File: src/rtl/dmem_ctrl_if.sv
// Bundle of the CPU data port, loader/debug port and byte-lane memory port seen by dmem_ctrl.
// slave is the controller's view; master is the requesters' plus memory's view.
interface dmem_ctrl_if;
  logic        cpu_req;
  logic        cpu_we;
  logic [2:0]  cpu_funct3;
  logic [31:0] cpu_addr;
  logic [31:0] cpu_wdata;
  logic [31:0] cpu_rdata;
  logic        cpu_ready;
  logic        cpu_fault;

  logic        ld_req;
  logic        ld_we;
  logic [31:0] ld_addr;
  logic [31:0] ld_wdata;
  logic [31:0] ld_rdata;
  logic        ld_valid;

  logic [31:0] mem_addr;
  logic [31:0] mem_wd;
  logic [3:0]  mem_be;
  logic [31:0] mem_rd;

  modport slave (
    input  cpu_req, cpu_we, cpu_funct3, cpu_addr, cpu_wdata,
    output cpu_rdata, cpu_ready, cpu_fault,
    input  ld_req, ld_we, ld_addr, ld_wdata,
    output ld_rdata, ld_valid,
    output mem_addr, mem_wd, mem_be,
    input  mem_rd
  );

  modport master (
    output cpu_req, cpu_we, cpu_funct3, cpu_addr, cpu_wdata,
    input  cpu_rdata, cpu_ready, cpu_fault,
    output ld_req, ld_we, ld_addr, ld_wdata,
    input  ld_rdata, ld_valid,
    input  mem_addr, mem_wd, mem_be,
    output mem_rd
  );
endinterface

File: src/rtl/dmem_ctrl.sv
// Load/store controller for a 4-lane byte memory with 1-cycle read latency.
// Round-robin arbitration between CPU data port and word-wide loader port.
module dmem_ctrl #(
  parameter int unsigned AW = 10
) (
  input  logic       clk,
  input  logic       reset,
  dmem_ctrl_if.slave bus_io
);

  typedef enum logic [1:0] {StIdle, StRdWait, StDone} state_e;

  state_e        state_q;
  logic          last_ld_q;
  logic          owner_ld_q;
  logic [AW-1:0] addr_q;
  logic [2:0]    funct3_q;
  logic [31:0]   cpu_rdata_q;
  logic [31:0]   ld_rdata_q;
  logic          cpu_ready_q;
  logic          cpu_fault_q;
  logic          ld_valid_q;

  logic          issue;
  logic          grant_ld;
  logic [AW-1:0] win_addr;
  logic          cpu_fault_c;
  logic [3:0]    be_c;
  logic [31:0]   wd_c;
  logic [7:0]    rd_byte;
  logic [15:0]   rd_half;
  logic [31:0]   load_ext;
  logic          unused_addr_bits;

  // Address bits above AW are not decoded by the memory; loader low bits are word-ignored.
  assign unused_addr_bits = ^{bus_io.cpu_addr[31:AW], bus_io.ld_addr[31:AW],
                              bus_io.ld_addr[1:0]};

  // Arbitration and issue-cycle decode.
  always_comb begin
    issue    = (state_q == StIdle) && (bus_io.cpu_req || bus_io.ld_req);
    grant_ld = bus_io.ld_req && (!bus_io.cpu_req || !last_ld_q);
    win_addr = grant_ld ? {bus_io.ld_addr[AW-1:2], 2'b00} : bus_io.cpu_addr[AW-1:0];

    case (bus_io.cpu_funct3)
      3'b000:  cpu_fault_c = 1'b0;
      3'b001:  cpu_fault_c = bus_io.cpu_addr[0];
      3'b010:  cpu_fault_c = (bus_io.cpu_addr[1:0] != 2'b00);
      3'b100:  cpu_fault_c = bus_io.cpu_we;
      3'b101:  cpu_fault_c = bus_io.cpu_we || bus_io.cpu_addr[0];
      default: cpu_fault_c = 1'b1;
    endcase
  end

  // Write lanes exist only in the issue cycle and never while reset is high.
  always_comb begin
    be_c = 4'b0000;
    wd_c = 32'h0;
    if (issue && !reset) begin
      if (grant_ld) begin
        if (bus_io.ld_we) begin
          be_c = 4'b1111;
          wd_c = bus_io.ld_wdata;
        end
      end else if (bus_io.cpu_we && !cpu_fault_c) begin
        case (bus_io.cpu_funct3[1:0])
          2'b00: begin
            be_c = 4'b0001 << bus_io.cpu_addr[1:0];
            wd_c = {4{bus_io.cpu_wdata[7:0]}};
          end
          2'b01: begin
            be_c = bus_io.cpu_addr[1] ? 4'b1100 : 4'b0011;
            wd_c = {2{bus_io.cpu_wdata[15:0]}};
          end
          default: begin
            be_c = 4'b1111;
            wd_c = bus_io.cpu_wdata;
          end
        endcase
      end
    end
  end

  // Load lane extraction from the address latched at issue.
  always_comb begin
    unique case (addr_q[1:0])
      2'd0: rd_byte = bus_io.mem_rd[7:0];
      2'd1: rd_byte = bus_io.mem_rd[15:8];
      2'd2: rd_byte = bus_io.mem_rd[23:16];
      2'd3: rd_byte = bus_io.mem_rd[31:24];
    endcase
    rd_half = addr_q[1] ? bus_io.mem_rd[31:16] : bus_io.mem_rd[15:0];

    case (funct3_q)
      3'b000:  load_ext = {{24{rd_byte[7]}}, rd_byte};
      3'b001:  load_ext = {{16{rd_half[15]}}, rd_half};
      3'b100:  load_ext = {24'h0, rd_byte};
      3'b101:  load_ext = {16'h0, rd_half};
      default: load_ext = bus_io.mem_rd;
    endcase
  end

  always_ff @(posedge clk) begin
    if (reset) begin
      state_q     <= StIdle;
      last_ld_q   <= 1'b1;
      owner_ld_q  <= 1'b0;
      addr_q      <= '0;
      funct3_q    <= 3'b000;
      cpu_rdata_q <= 32'h0;
      ld_rdata_q  <= 32'h0;
      cpu_ready_q <= 1'b0;
      cpu_fault_q <= 1'b0;
      ld_valid_q  <= 1'b0;
    end else begin
      cpu_ready_q <= 1'b0;
      ld_valid_q  <= 1'b0;
      case (state_q)
        StIdle: begin
          if (issue) begin
            last_ld_q  <= grant_ld;
            owner_ld_q <= grant_ld;
            addr_q     <= win_addr;
            funct3_q   <= bus_io.cpu_funct3;
            if (grant_ld) begin
              if (bus_io.ld_we) begin
                state_q    <= StDone;
                ld_valid_q <= 1'b1;
              end else begin
                state_q <= StRdWait;
              end
            end else if (cpu_fault_c || bus_io.cpu_we) begin
              state_q     <= StDone;
              cpu_ready_q <= 1'b1;
              cpu_fault_q <= cpu_fault_c;
            end else begin
              state_q <= StRdWait;
            end
          end
        end
        StRdWait: begin
          state_q <= StDone;
          if (owner_ld_q) begin
            ld_rdata_q <= bus_io.mem_rd;
            ld_valid_q <= 1'b1;
          end else begin
            cpu_rdata_q <= load_ext;
            cpu_ready_q <= 1'b1;
            cpu_fault_q <= 1'b0;
          end
        end
        StDone:  state_q <= StIdle;
        default: state_q <= StIdle;
      endcase
    end
  end

  // A reset landing on the completion cycle swallows the pulse.
  always_comb begin
    bus_io.mem_addr  = {{(32 - AW){1'b0}}, issue ? win_addr[AW-1:2] : addr_q[AW-1:2], 2'b00};
    bus_io.mem_be    = be_c;
    bus_io.mem_wd    = wd_c;
    bus_io.cpu_rdata = cpu_rdata_q;
    bus_io.cpu_ready = cpu_ready_q && !reset;
    bus_io.cpu_fault = cpu_fault_q;
    bus_io.ld_rdata  = ld_rdata_q;
    bus_io.ld_valid  = ld_valid_q && !reset;
  end

endmodule

File: src/flat_wrapper.sv
// flat-port wrapper written by rule: the top's interface ports become plain ports
module dmem_ctrl_flat 
#(
  parameter int unsigned AW = 10
)
  (clk, reset, bus_io_cpu_req, bus_io_cpu_we, bus_io_cpu_funct3, bus_io_cpu_addr, bus_io_cpu_wdata, bus_io_cpu_rdata, bus_io_cpu_ready, bus_io_cpu_fault, bus_io_ld_req, bus_io_ld_we, bus_io_ld_addr, bus_io_ld_wdata, bus_io_ld_rdata, bus_io_ld_valid, bus_io_mem_addr, bus_io_mem_wd, bus_io_mem_be, bus_io_mem_rd);
  dmem_ctrl_if bus_io_i ();
  input  logic clk;
  input  logic reset;
  input wire logic [$bits(bus_io_i.cpu_req)-1:0] bus_io_cpu_req;
  input wire logic [$bits(bus_io_i.cpu_we)-1:0] bus_io_cpu_we;
  input wire logic [$bits(bus_io_i.cpu_funct3)-1:0] bus_io_cpu_funct3;
  input wire logic [$bits(bus_io_i.cpu_addr)-1:0] bus_io_cpu_addr;
  input wire logic [$bits(bus_io_i.cpu_wdata)-1:0] bus_io_cpu_wdata;
  output wire logic [$bits(bus_io_i.cpu_rdata)-1:0] bus_io_cpu_rdata;
  output wire logic [$bits(bus_io_i.cpu_ready)-1:0] bus_io_cpu_ready;
  output wire logic [$bits(bus_io_i.cpu_fault)-1:0] bus_io_cpu_fault;
  input wire logic [$bits(bus_io_i.ld_req)-1:0] bus_io_ld_req;
  input wire logic [$bits(bus_io_i.ld_we)-1:0] bus_io_ld_we;
  input wire logic [$bits(bus_io_i.ld_addr)-1:0] bus_io_ld_addr;
  input wire logic [$bits(bus_io_i.ld_wdata)-1:0] bus_io_ld_wdata;
  output wire logic [$bits(bus_io_i.ld_rdata)-1:0] bus_io_ld_rdata;
  output wire logic [$bits(bus_io_i.ld_valid)-1:0] bus_io_ld_valid;
  output wire logic [$bits(bus_io_i.mem_addr)-1:0] bus_io_mem_addr;
  output wire logic [$bits(bus_io_i.mem_wd)-1:0] bus_io_mem_wd;
  output wire logic [$bits(bus_io_i.mem_be)-1:0] bus_io_mem_be;
  input wire logic [$bits(bus_io_i.mem_rd)-1:0] bus_io_mem_rd;
  assign bus_io_i.cpu_req = bus_io_cpu_req;
  assign bus_io_i.cpu_we = bus_io_cpu_we;
  assign bus_io_i.cpu_funct3 = bus_io_cpu_funct3;
  assign bus_io_i.cpu_addr = bus_io_cpu_addr;
  assign bus_io_i.cpu_wdata = bus_io_cpu_wdata;
  assign bus_io_cpu_rdata = bus_io_i.cpu_rdata;
  assign bus_io_cpu_ready = bus_io_i.cpu_ready;
  assign bus_io_cpu_fault = bus_io_i.cpu_fault;
  assign bus_io_i.ld_req = bus_io_ld_req;
  assign bus_io_i.ld_we = bus_io_ld_we;
  assign bus_io_i.ld_addr = bus_io_ld_addr;
  assign bus_io_i.ld_wdata = bus_io_ld_wdata;
  assign bus_io_ld_rdata = bus_io_i.ld_rdata;
  assign bus_io_ld_valid = bus_io_i.ld_valid;
  assign bus_io_mem_addr = bus_io_i.mem_addr;
  assign bus_io_mem_wd = bus_io_i.mem_wd;
  assign bus_io_mem_be = bus_io_i.mem_be;
  assign bus_io_i.mem_rd = bus_io_mem_rd;
  dmem_ctrl #(.AW(AW)) u_core (.clk(clk), .reset(reset), .bus_io(bus_io_i));
endmodule
File: config.mk
export PLATFORM = asap7
export DESIGN_NAME = dmem_ctrl_flat
export DESIGN_NICKNAME = d
export VERILOG_FILES = /design/src/rtl/dmem_ctrl_if.sv /design/src/rtl/dmem_ctrl.sv /design/src/flat_wrapper.sv
export SDC_FILE = /design/constraint.sdc
export NUM_CORES = 1
export LEC_CHECK = 0
export ABC_AREA = 1
export BUFFER_PORTS_ARGS = -buffer_cell BUFx2_ASAP7_75t_R
export CAP_MARGIN = 20
export CORE_MARGIN = 2
export CORE_UTILIZATION = 30
export CORNER = WC
export DETAILED_ROUTE_END_ITERATION = 8
export SLEW_MARGIN = 20
export SYNTH_ARGS = -nofsm -noshare
export SYNTH_HDL_FRONTEND = slang
export SYNTH_SLANG_ARGS = --single-unit
File: constraint.sdc
# times in ps, capacitances in fF
create_clock -name clk -period 455 [get_ports clk]
set_input_delay 22.75 -clock clk [delete_from_list [all_inputs] [get_ports clk]]
set_output_delay 22.75 -clock clk [all_outputs]
set_load 5 [all_outputs]
==> flow_summary_export.csv, run 1 <==
group,metric,value,unit
outcome,status,"complete, but fails checks",
outcome,failing_checks,"setup timing",
sta,period_needed,461.6,ps
clock_tree,largest_buffer_count_on_any_clock_path,2,
worst_hold_path,timing.hold.worst_endpoint,"u_core.bus_io.cpu_fault",
worst_hold_path,worstHoldPathCells,5,
worst_setup_path,critPathRequiredTime,432,ps
worst_setup_path,crit-reg2reg-launch,"u_core.state_q[0]",
route,postRouteWirelength,2784,um
yosys,dominantRegCellSynth,"DFFHQNx1_ASAP7_75t_R",
worst_setup_path,critPathKind,"flip-flop to primary output",
pwr,clockPowerShare,22.4,%
floorplanning,dieWidth,21.24,um
worst_hold_path,min-delay-start,"bus_io_cpu_we",
floorplanning,rows,63,
clock_tree,cts_num_sinks,84,
pwr,power_density,4376,nW/um^2
worst_setup_path,worstReg2RegEnd,"u_core.bus_io.cpu_rdata[1]",
clock_tree,clock_latency,97,ps
global_routing,vias_in_the_first_global_route,7193,
worst_setup_path,reg2reg_slack,35,ps
sta,timing.max_slew.rel_slack,53.07,%
route,routed-via-count,7540,
worst_setup_path,ff2ff_path_depth,7,
placed_design,place_hpwl,2178,um
floorplanning,start_util,30.52,%
clock_tree,h-tree-depth,3,
yosys,syn_avg_cell_area,0.1143,um^2
floorplanning,die_y,21.24,um
sta,finalHoldViolCount,0,
sta,final_critical_path_setup_slack,-6.598,ps
floorplanning,fp.coreArea,292.1,um^2
finish,share_of_cells_above_drive_strength_1,45.56,%
yosys,synth.ff_latch_count,84,
route,detail_route.drc_violations,0,
sta,worstMarginPinSlew,150.2,ps
route,detailedRoute.firstPassIterationCount,4,
pwr,internal-power,0.3156,mW
floorplanning,io_pins,304,
yosys,ys_seq_area_share,27.48,%
finish,antenna_cells,0,
clock_tree,cts_tree,"built",
route,avgViaCountPerCell,6.299,
yosys,synthesis.yosys.warnings,1,
clock_tree,clkSlewWorstSetupHoldPaths,41,ps
sta,max_freq,2.166,GHz
worst_setup_path,cp.arrival,439,ps
global_routing,grt_pass1_wl,4106,um
placed_design,port-buffer-count,233,
worst_setup_path,end_kind,"primary output",
pwr,power_switching_share,37.62,%
worst_hold_path,timing.hold.worst.class,"input pin to flip-flop",
route,first_iter_violations,139,
pwr,irDropWorstVdd,1.531,mV
finish,num-nets-final,1235,
yosys,syn_inst,780,
global_routing,grt_usage,7.232,%
pwr,power.combinational.fraction,39.5,%
floorplanning,die_area,451.0,um^2
yosys,synth_async_sr_flop_share,0,%
route,routed_wire_length_per_instance,2.326,um
clock_tree,clockRootBuffer,"BUFx4_ASAP7_75t_R",
clock_tree,cts_inserted_buffers,9,
yosys,ys_types,30,
sta,fin_crit_sh,101.5,%
sta,holdWs,6.954,ps
finish,layout-area-overhead-vs-synth,30.29,%
worst_setup_path,worst-path-max-fanout,5,
pwr,seq_power_share,38.1,%
sta,grt_setup_unrepaired,"yes",
route,ant_nets,0,
worst_setup_path,startpoint_type,"flip-flop",
pwr,leakage,1506,nW
sta,finalSetupViolations,5,
sta,finalClockSkew,5.759,ps
yosys,mappedNetlistArea,89.14,um^2
placed_design,dp_worst_setup_slack,35.94,ps
placed_design,finalWeightedCongestion,0.5483,
sta,final_slew_violations,0,
pwr,netSwitchingPower,0.1912,mW
run,maxCapViolCount,0,
global_routing,grt-ovfl-total,0,
global_routing,maximum_number_of_pins_on_one_net_before_global_route_repair,40,
[worst max path at each step]
| stage | start | endpoint | slack, ps | cells past startpoint |
|---|---|---|---|---|
| after floorplan | u_core.state_q[1] | bus_io_mem_wd[10] | 71 | 5 |
| final | u_core.last_ld_q | bus_io_mem_be[3] | -7 | 8 |
| after global routing | u_core.last_ld_q | bus_io_mem_be[3] | -30 | 8 |
| after detailed placement | u_core.state_q[1] | u_core.owner_ld_q | 36 | 6 |
| after CTS | u_core.last_ld_q | bus_io_mem_be[3] | -14 | 8 |
| after global placement | u_core.state_q[1] | u_core.owner_ld_q | 36 | 6 |
[cell usage after synthesis, types with 13 or more instances]
| master | n | area (um^2) |
|---|---|---|
| NAND2x1_ASAP7_75t_R | 108 | 9.448 |
| INVx1_ASAP7_75t_R | 105 | 4.593 |
| BUFx2_ASAP7_75t_R | 88 | 6.415 |
| DFFHQNx1_ASAP7_75t_R | 84 | 24.49 |
| AOI21x1_ASAP7_75t_R | 79 | 9.215 |
| AO21x1_ASAP7_75t_R | 67 | 5.861 |
| NOR2x1_ASAP7_75t_R | 44 | 3.849 |
| OA211x2_ASAP7_75t_R | 40 | 4.666 |
| AND2x2_ASAP7_75t_R | 21 | 1.837 |
| OAI21x1_ASAP7_75t_R | 20 | 2.333 |
| NAND3x1_ASAP7_75t_R | 19 | 3.047 |
| AND3x1_ASAP7_75t_R | 16 | 1.400 |
| OR4x1_ASAP7_75t_R | 13 | 1.327 |
[power by group through the flow]
stage	Clock (mW)	Combinational (mW)	Sequential, mW
after floorplan	0	0.139	0.201
after global placement	0	0.175	0.201
after detailed placement	0	0.175	0.201
after CTS	0.116	0.196	0.194
after global routing	0.122	0.211	0.194
final	0.114	0.201	0.194
[area by class of cell]
class / instances / area [um^2]
inverter: 111 / 5.088
tie: 24 / 1.050
fill: 1505 / 176.0
multi-input combinational: 477 / 50.99
timing repair buffer: 359 / 28.81
sequential: 84 / 24.49
tap: 126 / 3.674
clock buffer: 11 / 1.327
clock inverter: 5 / 0.7144
[placed cells by master, fill, tap and decap left out, types with 9 or more instances in the layout]
cell type             instances
NAND3x1_ASAP7_75t_R          19
AND2x2_ASAP7_75t_R           20
NOR2x1_ASAP7_75t_R           44
BUFx2_ASAP7_75t_R           294
INVx2_ASAP7_75t_R             9
AOI21x1_ASAP7_75t_R          79
INVx1_ASAP7_75t_R           101
OR4x1_ASAP7_75t_R            13
OA21x2_ASAP7_75t_R           10
AND3x1_ASAP7_75t_R           16
NAND2x2_ASAP7_75t_R          19
DFFHQNx1_ASAP7_75t_R         84
OAI21x1_ASAP7_75t_R          20
OR3x1_ASAP7_75t_R            12
BUFx3_ASAP7_75t_R            47
BUFx4_ASAP7_75t_R             9
NAND2x1_ASAP7_75t_R          95
TIELOx1_ASAP7_75t_R          24
OA211x2_ASAP7_75t_R          40
AO21x1_ASAP7_75t_R           67
[flip-flops by register name, indices dropped and copies added, names as in the netlist]
signal / count
u_core.bus_io.cpu_fault: 1
u_core.funct3_q: 3
u_core.bus_io.cpu_rdata: 32
u_core.last_ld_q: 1
u_core.cpu_ready_q: 1
u_core.ld_valid_q: 1
u_core.addr_q: 10
u_core.owner_ld_q: 1
u_core.bus_io.ld_rdata: 32
u_core.state_q: 2
[what timing repair did]
item	4_1_cts	5_1_grt
setup buffers	8	3
endpoints found under the setup margin	44	44
cloned	2	1
resized for setup	62	38
pin swaps	5	1
hold buffers	84	1
hold endpoints to repair	47	1
[kinds of logic (layout without fill, tap and decap cells)]
family | after synthesis | count (layout) | synth area share (%)
buffers and inverters | 219 | 486 | 16.36
other | 1 | 24 | 0.04907
AND/OR/NAND/NOR | 251 | 252 | 28.74
AO/OA/AOI/OAI | 225 | 225 | 27.38
flip-flops | 84 | 84 | 27.48
[through the flow]
stage               cells  util (%)  TNS, ps  power (mW)  instance area, um^2
finish               1197     39.76   -14.45      0.5083                116.1
global route         1197     39.76   -678.8      0.5266                116.1
CTS                  1192     39.13   -138.3      0.5055                114.3
floorplan             803         -        0      0.3404                90.15
global placement     1082     35.50        0      0.3763                103.7
detailed placement   1082     35.50        0      0.3769                103.7
[per-layer routing]
metal / share of wire [%] / vias to the layer above / wire length [um] / global-route usage, %
M3: 43 / 459 / 1211 / 13.20
M2: 36 / 3913 / 998 / 14.25
M6: 0 / 0 / 0 / 0
M1: - / 3021 / - / -
M4: 15 / 147 / 407 / 5.278
M7: 0 / - / 0 / 0
M5: 6.0 / 0 / 166 / 2.984
[worst max-delay path, stage by stage (launching register included)]
cell and delay [ps]:
DFFHQNx1_ASAP7_75t_R 91, OAI21x1_ASAP7_75t_R 39, BUFx6f_ASAP7_75t_R 45, BUFx12f_ASAP7_75t_R 29, AND2x4_ASAP7_75t_R 28, AO21x1_ASAP7_75t_R 31
NAND2x1_ASAP7_75t_R 17, AOI21x1_ASAP7_75t_R 20, BUFx3_ASAP7_75t_R 40
Note: power is estimated with default switching activity, not from simulation.
==> run 2: changes to the inputs <==
- clock period: 455 -> 501 ps (I/O delays scaled with it)
==> run 2 against run 1 <==
The run now ends clean; critical path depth shrank 1; sequential share of layout area grew 0.79 points; core utilization shrank 1.4 points; count of clock-buffer cells in the layout shrank 1; first-iteration DRC count shrank 24%; register-to-register slack gained 36 ps; critical endpoint is now bus_io_mem_wd[7]; largest cell class unchanged.
==> flow_summary_export.csv, run 2 (synthesis results as in run 1) <==
group,metric,value,unit
route,detailedRoute.firstPassIterationCount,4,
global_routing,grt_pass1_wl,4012,um
route,routed-wl-m3,1164,um
finish,antenna_cells,0,
route,postRouteWirelength,2716,um
sta,finalSetupViolations,0,
placed_design,port-buffer-count,233,
global_routing,maximum_number_of_pins_on_one_net_before_global_route_repair,48,
worst_setup_path,startpoint_type,"flip-flop",
worst_setup_path,critPathRequiredTime,476,ps
worst_setup_path,reg2reg_slack,71,ps
worst_setup_path,cp.arrival,448,ps
clock_tree,clockRootBuffer,"BUFx4_ASAP7_75t_R",
placed_design,place_hpwl,2179,um
finish,share_of_cells_above_drive_strength_1,43.10,%
sta,final_slew_violations,0,
route,first_iter_violations,105,
global_routing,grt-ovfl-total,0,
finish,stdcell_count,1177,
floorplanning,dieWidth,21.24,um
pwr,leakage,1388,nW
sta,finalClockSkew,6.851,ps
worst_setup_path,end_kind,"primary output",
sta,finalHoldViolCount,0,
route,ant_nets,0,
pwr,irDropWorstVdd,1.288,mV
sta,timing.setup.tns,0,ps
finish,num-nets-final,1215,
floorplanning,fp.coreArea,292.1,um^2
route,avgViaCountPerCell,6.276,
finish,layout_common_cells,"BUFx2_ASAP7_75t_R, NAND2x1_ASAP7_75t_R, INVx1_ASAP7_75t_R, DFFHQNx1_ASAP7_75t_R, AOI21x1_ASAP7_75t_R",
clock_tree,largest_buffer_count_on_any_clock_path,2,
clock_tree,clkSlewWorstSetupHoldPaths,41,ps
route,routed-via-count,7387,
worst_setup_path,worst-path-max-fanout,8,
floorplanning,die_y,21.24,um
route,dr_wl_m4,420,um
run,maxCapViolCount,0,
placed_design,place.detailed.instances,1078,
sta,worstMarginPinSlew,164.2,ps
floorplanning,rows,63,
route,routedLengthm2,955,um
outcome,status,"complete, no violations",
pwr,power_density,3967,nW/um^2
clock_tree,cts_tree,"built",
sta,period_needed,473.0,ps
sta,fin_crit_sh,94.40,%
floorplanning,die_area,451.0,um^2
worst_hold_path,timing.hold.worst.class,"input pin to flip-flop",
finish,leading_cell_type_in_the_layout_fill_and_taps_excluded,"BUFx2_ASAP7_75t_R",
global_routing,vias_in_the_first_global_route,7060,
global_routing,grt_usage,7.093,%
placed_design,finalWeightedCongestion,0.5531,
sta,timing.max_slew.rel_slack,48.68,%
worst_setup_path,critPathKind,"flip-flop to primary output",
sta,grt_setup_unrepaired,"no",
clock_tree,h-tree-depth,3,
clock_tree,clock_latency,97,ps
sta,max_freq,2.114,GHz
floorplanning,io_pins,304,
clock_tree,cts_num_sinks,84,
finish,layout-area-overhead-vs-synth,25.56,%
route,detail_route.drc_violations,0,
route,routed_wire_length_per_instance,2.308,um
floorplanning,start_util,30.52,%
clock_tree,cts_inserted_buffers,9,
## run 2: changes by cell type in the layout (fill, tap and decap cells not counted), sizes merged
cell,previous run,this run
AND2,22,21
BUF,370,350
INV,115,116
## run 2: layout make-up
class / instances / area [um^2]
clock buffers: 10 / 1.123
clock inverters: 6 / 0.7582
fillers: 1534 / 180.2
inverters: 111 / 5.030
multi-input cells: 476 / 50.08
flip-flops and latches: 84 / 24.49
well taps: 126 / 3.674
tie cells: 24 / 1.050
repair buffers: 340 / 25.72
## run 2: repair_timing
action                                 in CTS  in global routing
gates resized for setup                    10                  7
hold buffers                               76                  0
setup endpoints to repair                  44                 36
endpoints found under the hold margin      46                  0
setup buffers                               4                  3
pin swaps                                   0                  2
## run 2: per-layer routing
metal / track usage [%] / part of all wire, %
M2: 13.96 / 35
M3: 12.68 / 43
M4: 5.364 / 15
M5: 3.107 / 6.5
M6: 0 / 0
M7: 0 / 0
## run 2: critical path, stage by stage (launching register included)
cell,delay [ps]
DFFHQNx1_ASAP7_75t_R,93
OAI21x1_ASAP7_75t_R,36
BUFx10_ASAP7_75t_R,46
BUFx2_ASAP7_75t_R,35
NAND2x1_ASAP7_75t_R,22
OR3x1_ASAP7_75t_R,52
AOI21x1_ASAP7_75t_R,19
BUFx2_ASAP7_75t_R,45
## run 2: worst paths after layout
| path | start | to | depth (start not counted) |
|---|---|---|---|
| worst max-delay path | u_core.last_ld_q | bus_io_mem_wd[7] | 7 |
| worst max register to register | u_core.addr_q[1] | u_core.bus_io.cpu_rdata[1] | 8 |
| worst min register to register | u_core.bus_io.cpu_rdata[24] | u_core.bus_io.cpu_rdata[24] | 2 |
| worst min-delay path | bus_io_cpu_we | u_core.bus_io.cpu_fault | 5 |
## run 2: metrics by stage
step	hold WS [ps]	utilization [%]	area, um^2	setup WS, ps	power, mW
after floorplan	38.64	-	90.15	115.1	0.3092
after global placement	69.52	35.46	103.6	42.66	0.3424
after detailed placement	69.93	35.46	103.6	41.76	0.3427
after CTS	0.3938	38.20	111.6	6.523	0.4467
after global routing	6.556	38.32	111.9	2.533	0.4599
final	9.932	38.32	111.9	28.05	0.4440
## run 2: report_power, final
group	internal [mW]	total (mW)	leakage, nW	switching [mW]
sequential	0.170	0.176	220	0.00556
clock	0.0374	0.0967	28.1	0.0593
combinational	0.0653	0.171	1140	0.105
total	0.273	0.444	1390	0.169
==> run 3: changes to the inputs <==
- ABC_AREA: 1 -> 0
==> run 3 against run 2 <==
Clock power up 29%; register-to-register slack worse by 38 ps; sequential share of layout area up 1.0 points; count of clock-buffer cells in the layout up 1; via count up 2.4%; critical path depth down 2; sequential power about the same; fmax down 2.0%; die area down 5.9%.
==> flow_summary_export.csv, run 3 <==
group,metric,value,unit
clock_tree,h-tree-depth,3,
worst_setup_path,worst-path-max-fanout,36,
sta,holdWs,5.391,ps
yosys,syn_inst,718,
worst_setup_path,critPathKind,"flip-flop to primary output",
placed_design,finalWeightedCongestion,0.5581,
sta,final_slew_violations,0,
yosys,synth_cell_count_leaders,"BUFx2_ASAP7_75t_R, AND2x2_ASAP7_75t_R, DFFHQNx1_ASAP7_75t_R",
sta,grt_setup_unrepaired,"no",
sta,max_freq,2.072,GHz
run,maxCapViolCount,0,
finish,layout_common_cells,"BUFx2_ASAP7_75t_R, AND2x2_ASAP7_75t_R, DFFHQNx1_ASAP7_75t_R, INVx1_ASAP7_75t_R, NAND2x1_ASAP7_75t_R",
worst_setup_path,worstReg2RegEnd,"u_core.bus_io.cpu_rdata[1]",
worst_hold_path,timing.hold.worst_endpoint,"u_core.bus_io.ld_rdata[11]",
clock_tree,clock_latency,97,ps
sta,finalSetupViolations,0,
floorplanning,io_pins,304,
worst_hold_path,worstHoldPathCells,3,
clock_tree,largest_buffer_count_on_any_clock_path,2,
yosys,synthesis.yosys.warnings,1,
outcome,status,"complete, no violations",
worst_hold_path,min-delay-start,"bus_io_mem_rd[11]",
worst_setup_path,end_kind,"primary output",
yosys,synth.top_cell.area_share,29.63,%
sta,finalHoldViolCount,0,
worst_setup_path,ff2ff_path_depth,5,
route,avgViaCountPerCell,6.832,
route,detailedRoute.firstPassIterationCount,3,
clock_tree,clkSlewWorstSetupHoldPaths,43,ps
route,first_iter_violations,138,
sta,timing.max_slew.rel_slack,43.80,%
finish,num-nets-final,1151,
sta,timing.setup.tns,0,ps
sta,worstMarginPinSlew,179.9,ps
clock_tree,cts_num_sinks,84,
pwr,power_density,4345,nW/um^2
finish,layout-area-overhead-vs-synth,29.34,%
yosys,ys_seq_area_share,29.63,%
worst_hold_path,timing.hold.worst.class,"input pin to flip-flop",
sta,period_needed,482.6,ps
yosys,syn_avg_cell_area,0.1151,um^2
worst_setup_path,startpoint_type,"flip-flop",
route,routed-via-count,7563,
pwr,leakage,1419,nW
finish,antenna_cells,0,
global_routing,maximum_number_of_pins_on_one_net_before_global_route_repair,58,
yosys,mappedNetlistArea,82.65,um^2
yosys,synth.most_common_cell,"BUFx2_ASAP7_75t_R",
yosys,ys_types,30,
route,postRouteWirelength,2772,um
floorplanning,fp.coreArea,267.7,um^2
yosys,netlist_top_cells_area,"DFFHQNx1_ASAP7_75t_R, BUFx2_ASAP7_75t_R, AND2x2_ASAP7_75t_R",
finish,leading_cell_type_in_the_layout_fill_and_taps_excluded,"BUFx2_ASAP7_75t_R",
yosys,yosysTopAreaCell,"DFFHQNx1_ASAP7_75t_R",
global_routing,grt-ovfl-total,0,
global_routing,grt_pass1_wl,3996,um
clock_tree,cts_tree,"built",
global_routing,vias_in_the_first_global_route,6688,
floorplanning,rows,60,
placed_design,port-buffer-count,233,
yosys,dominantRegCellSynth,"DFFHQNx1_ASAP7_75t_R",
clock_tree,cts_inserted_buffers,9,
floorplanning,start_util,30.88,%
floorplanning,die_y,20.60,um
yosys,synth.ff_latch_count,84,
yosys,synth_async_sr_flop_share,0,%
pwr,irDropWorstVdd,2.461,mV
placed_design,place_hpwl,2010,um
route,ant_nets,0,
sta,finalClockSkew,6.552,ps
global_routing,grt_usage,7.501,%
clock_tree,clockRootBuffer,"BUFx4_ASAP7_75t_R",
floorplanning,die_area,424.3,um^2
floorplanning,dieWidth,20.60,um
route,detail_route.drc_violations,0,
sta,fin_crit_sh,96.33,%
route,routed_wire_length_per_instance,2.504,um
worst_setup_path,cp.arrival,458,ps
finish,share_of_cells_above_drive_strength_1,57.85,%
worst_setup_path,crit-reg2reg-launch,"u_core.addr_q[1]",
worst_setup_path,critPathRequiredTime,476,ps
worst_setup_path,reg2reg_slack,33,ps
[run 3: changes by cell type after synthesis, moves of 18 or more]
| cell | change |
|---|---|
| NAND3x1_ASAP7_75t_R | -19 |
| BUFx2_ASAP7_75t_R | +29 |
| AOI21x1_ASAP7_75t_R | -77 |
| AND2x2_ASAP7_75t_R | +66 |
| OAI21x1_ASAP7_75t_R | -18 |
| INVx1_ASAP7_75t_R | -25 |
| NAND2x1_ASAP7_75t_R | -42 |
| OA21x2_ASAP7_75t_R | +31 |
| AOI221x1_ASAP7_75t_R | +29 |
| AO32x1_ASAP7_75t_R | +33 |
| NOR2x1_ASAP7_75t_R | -36 |
[run 3: kinds of logic (layout without fill, tap and decap cells)]
| group | after synthesis | count (layout) | share of synthesized area, % |
|---|---|---|---|
| compound gates | 237 | 239 | 34.06 |
| flops | 84 | 84 | 29.63 |
| other cells | 1 | 24 | 0.05292 |
| simple gates | 190 | 194 | 20.46 |
| buf+inv | 206 | 446 | 15.79 |
[run 3: layout make-up]
class	count	area [um^2]
fillers	1373	160.8
multi-input cells	433	46.32
repair buffers	348	25.53
flip-flops and latches	84	24.49
inverters	82	3.645
well taps	120	3.499
clock buffers	11	1.793
tie cells	24	1.050
clock inverters	5	0.5686
[run 3: through the flow]
step	area (um^2)	setup WS, ps	util [%]	total power [mW]	instances
after floorplan	83.66	116.1	-	0.3011	741
after global placement	96.04	44.88	35.88	0.3312	987
after detailed placement	96.04	40.67	35.88	0.3315	987
after CTS	105.0	1.050	39.22	0.4631	1083
after global routing	106.9	0.7744	39.93	0.4795	1107
final	106.9	18.38	39.93	0.4645	1107
[run 3: layer usage]
layer	wire, um	track usage (%)
M7	0	0
M4	442	5.716
M6	0	0
M3	1167	13.23
M2	1022	15.52
M5	140	2.682
[run 3: worst max-delay path, cell delays in order, from the launching register on]
cell and delay (ps):
DFFHQNx1_ASAP7_75t_R 99, BUFx3_ASAP7_75t_R 39, OA211x2_ASAP7_75t_R 59, AND2x4_ASAP7_75t_R 52, AND2x2_ASAP7_75t_R 52, BUFx2_ASAP7_75t_R 43
[run 3: how the worst max path moves through the flow]
| stage | depth (start not counted) | slack [ps] | to | from |
|---|---|---|---|---|
| floorplan | 7 | 116 | u_core.bus_io.ld_rdata[10] | u_core.state_q[1] |
| global placement | 5 | 45 | u_core.bus_io.cpu_rdata[1] | u_core.addr_q[1] |
| detailed placement | 5 | 41 | u_core.bus_io.cpu_rdata[1] | u_core.addr_q[1] |
| CTS | 6 | 1 | bus_io_mem_addr[3] | u_core.state_q[1] |
| global route | 6 | 0.8 | bus_io_mem_addr[9] | u_core.state_q[1] |
| finish | 5 | 18 | bus_io_mem_wd[7] | u_core.state_q[1] |
[run 3: repair_timing]
action	CTS	global route
hold buffers	72	18
endpoints found under the setup margin	40	26
cloned	4	2
resized for setup	4	1
pin swaps	4	1
endpoints found under the hold margin	70	18
setup buffers	4	4
[run 3: report_power, final]
group | switching [mW] | total [mW] | internal [mW] | leakage [nW]
Clock | 0.0625 | 0.125 | 0.0626 | 44.9
Sequential | 0.00695 | 0.179 | 0.171 | 220
Combinational | 0.0883 | 0.161 | 0.0713 | 1150
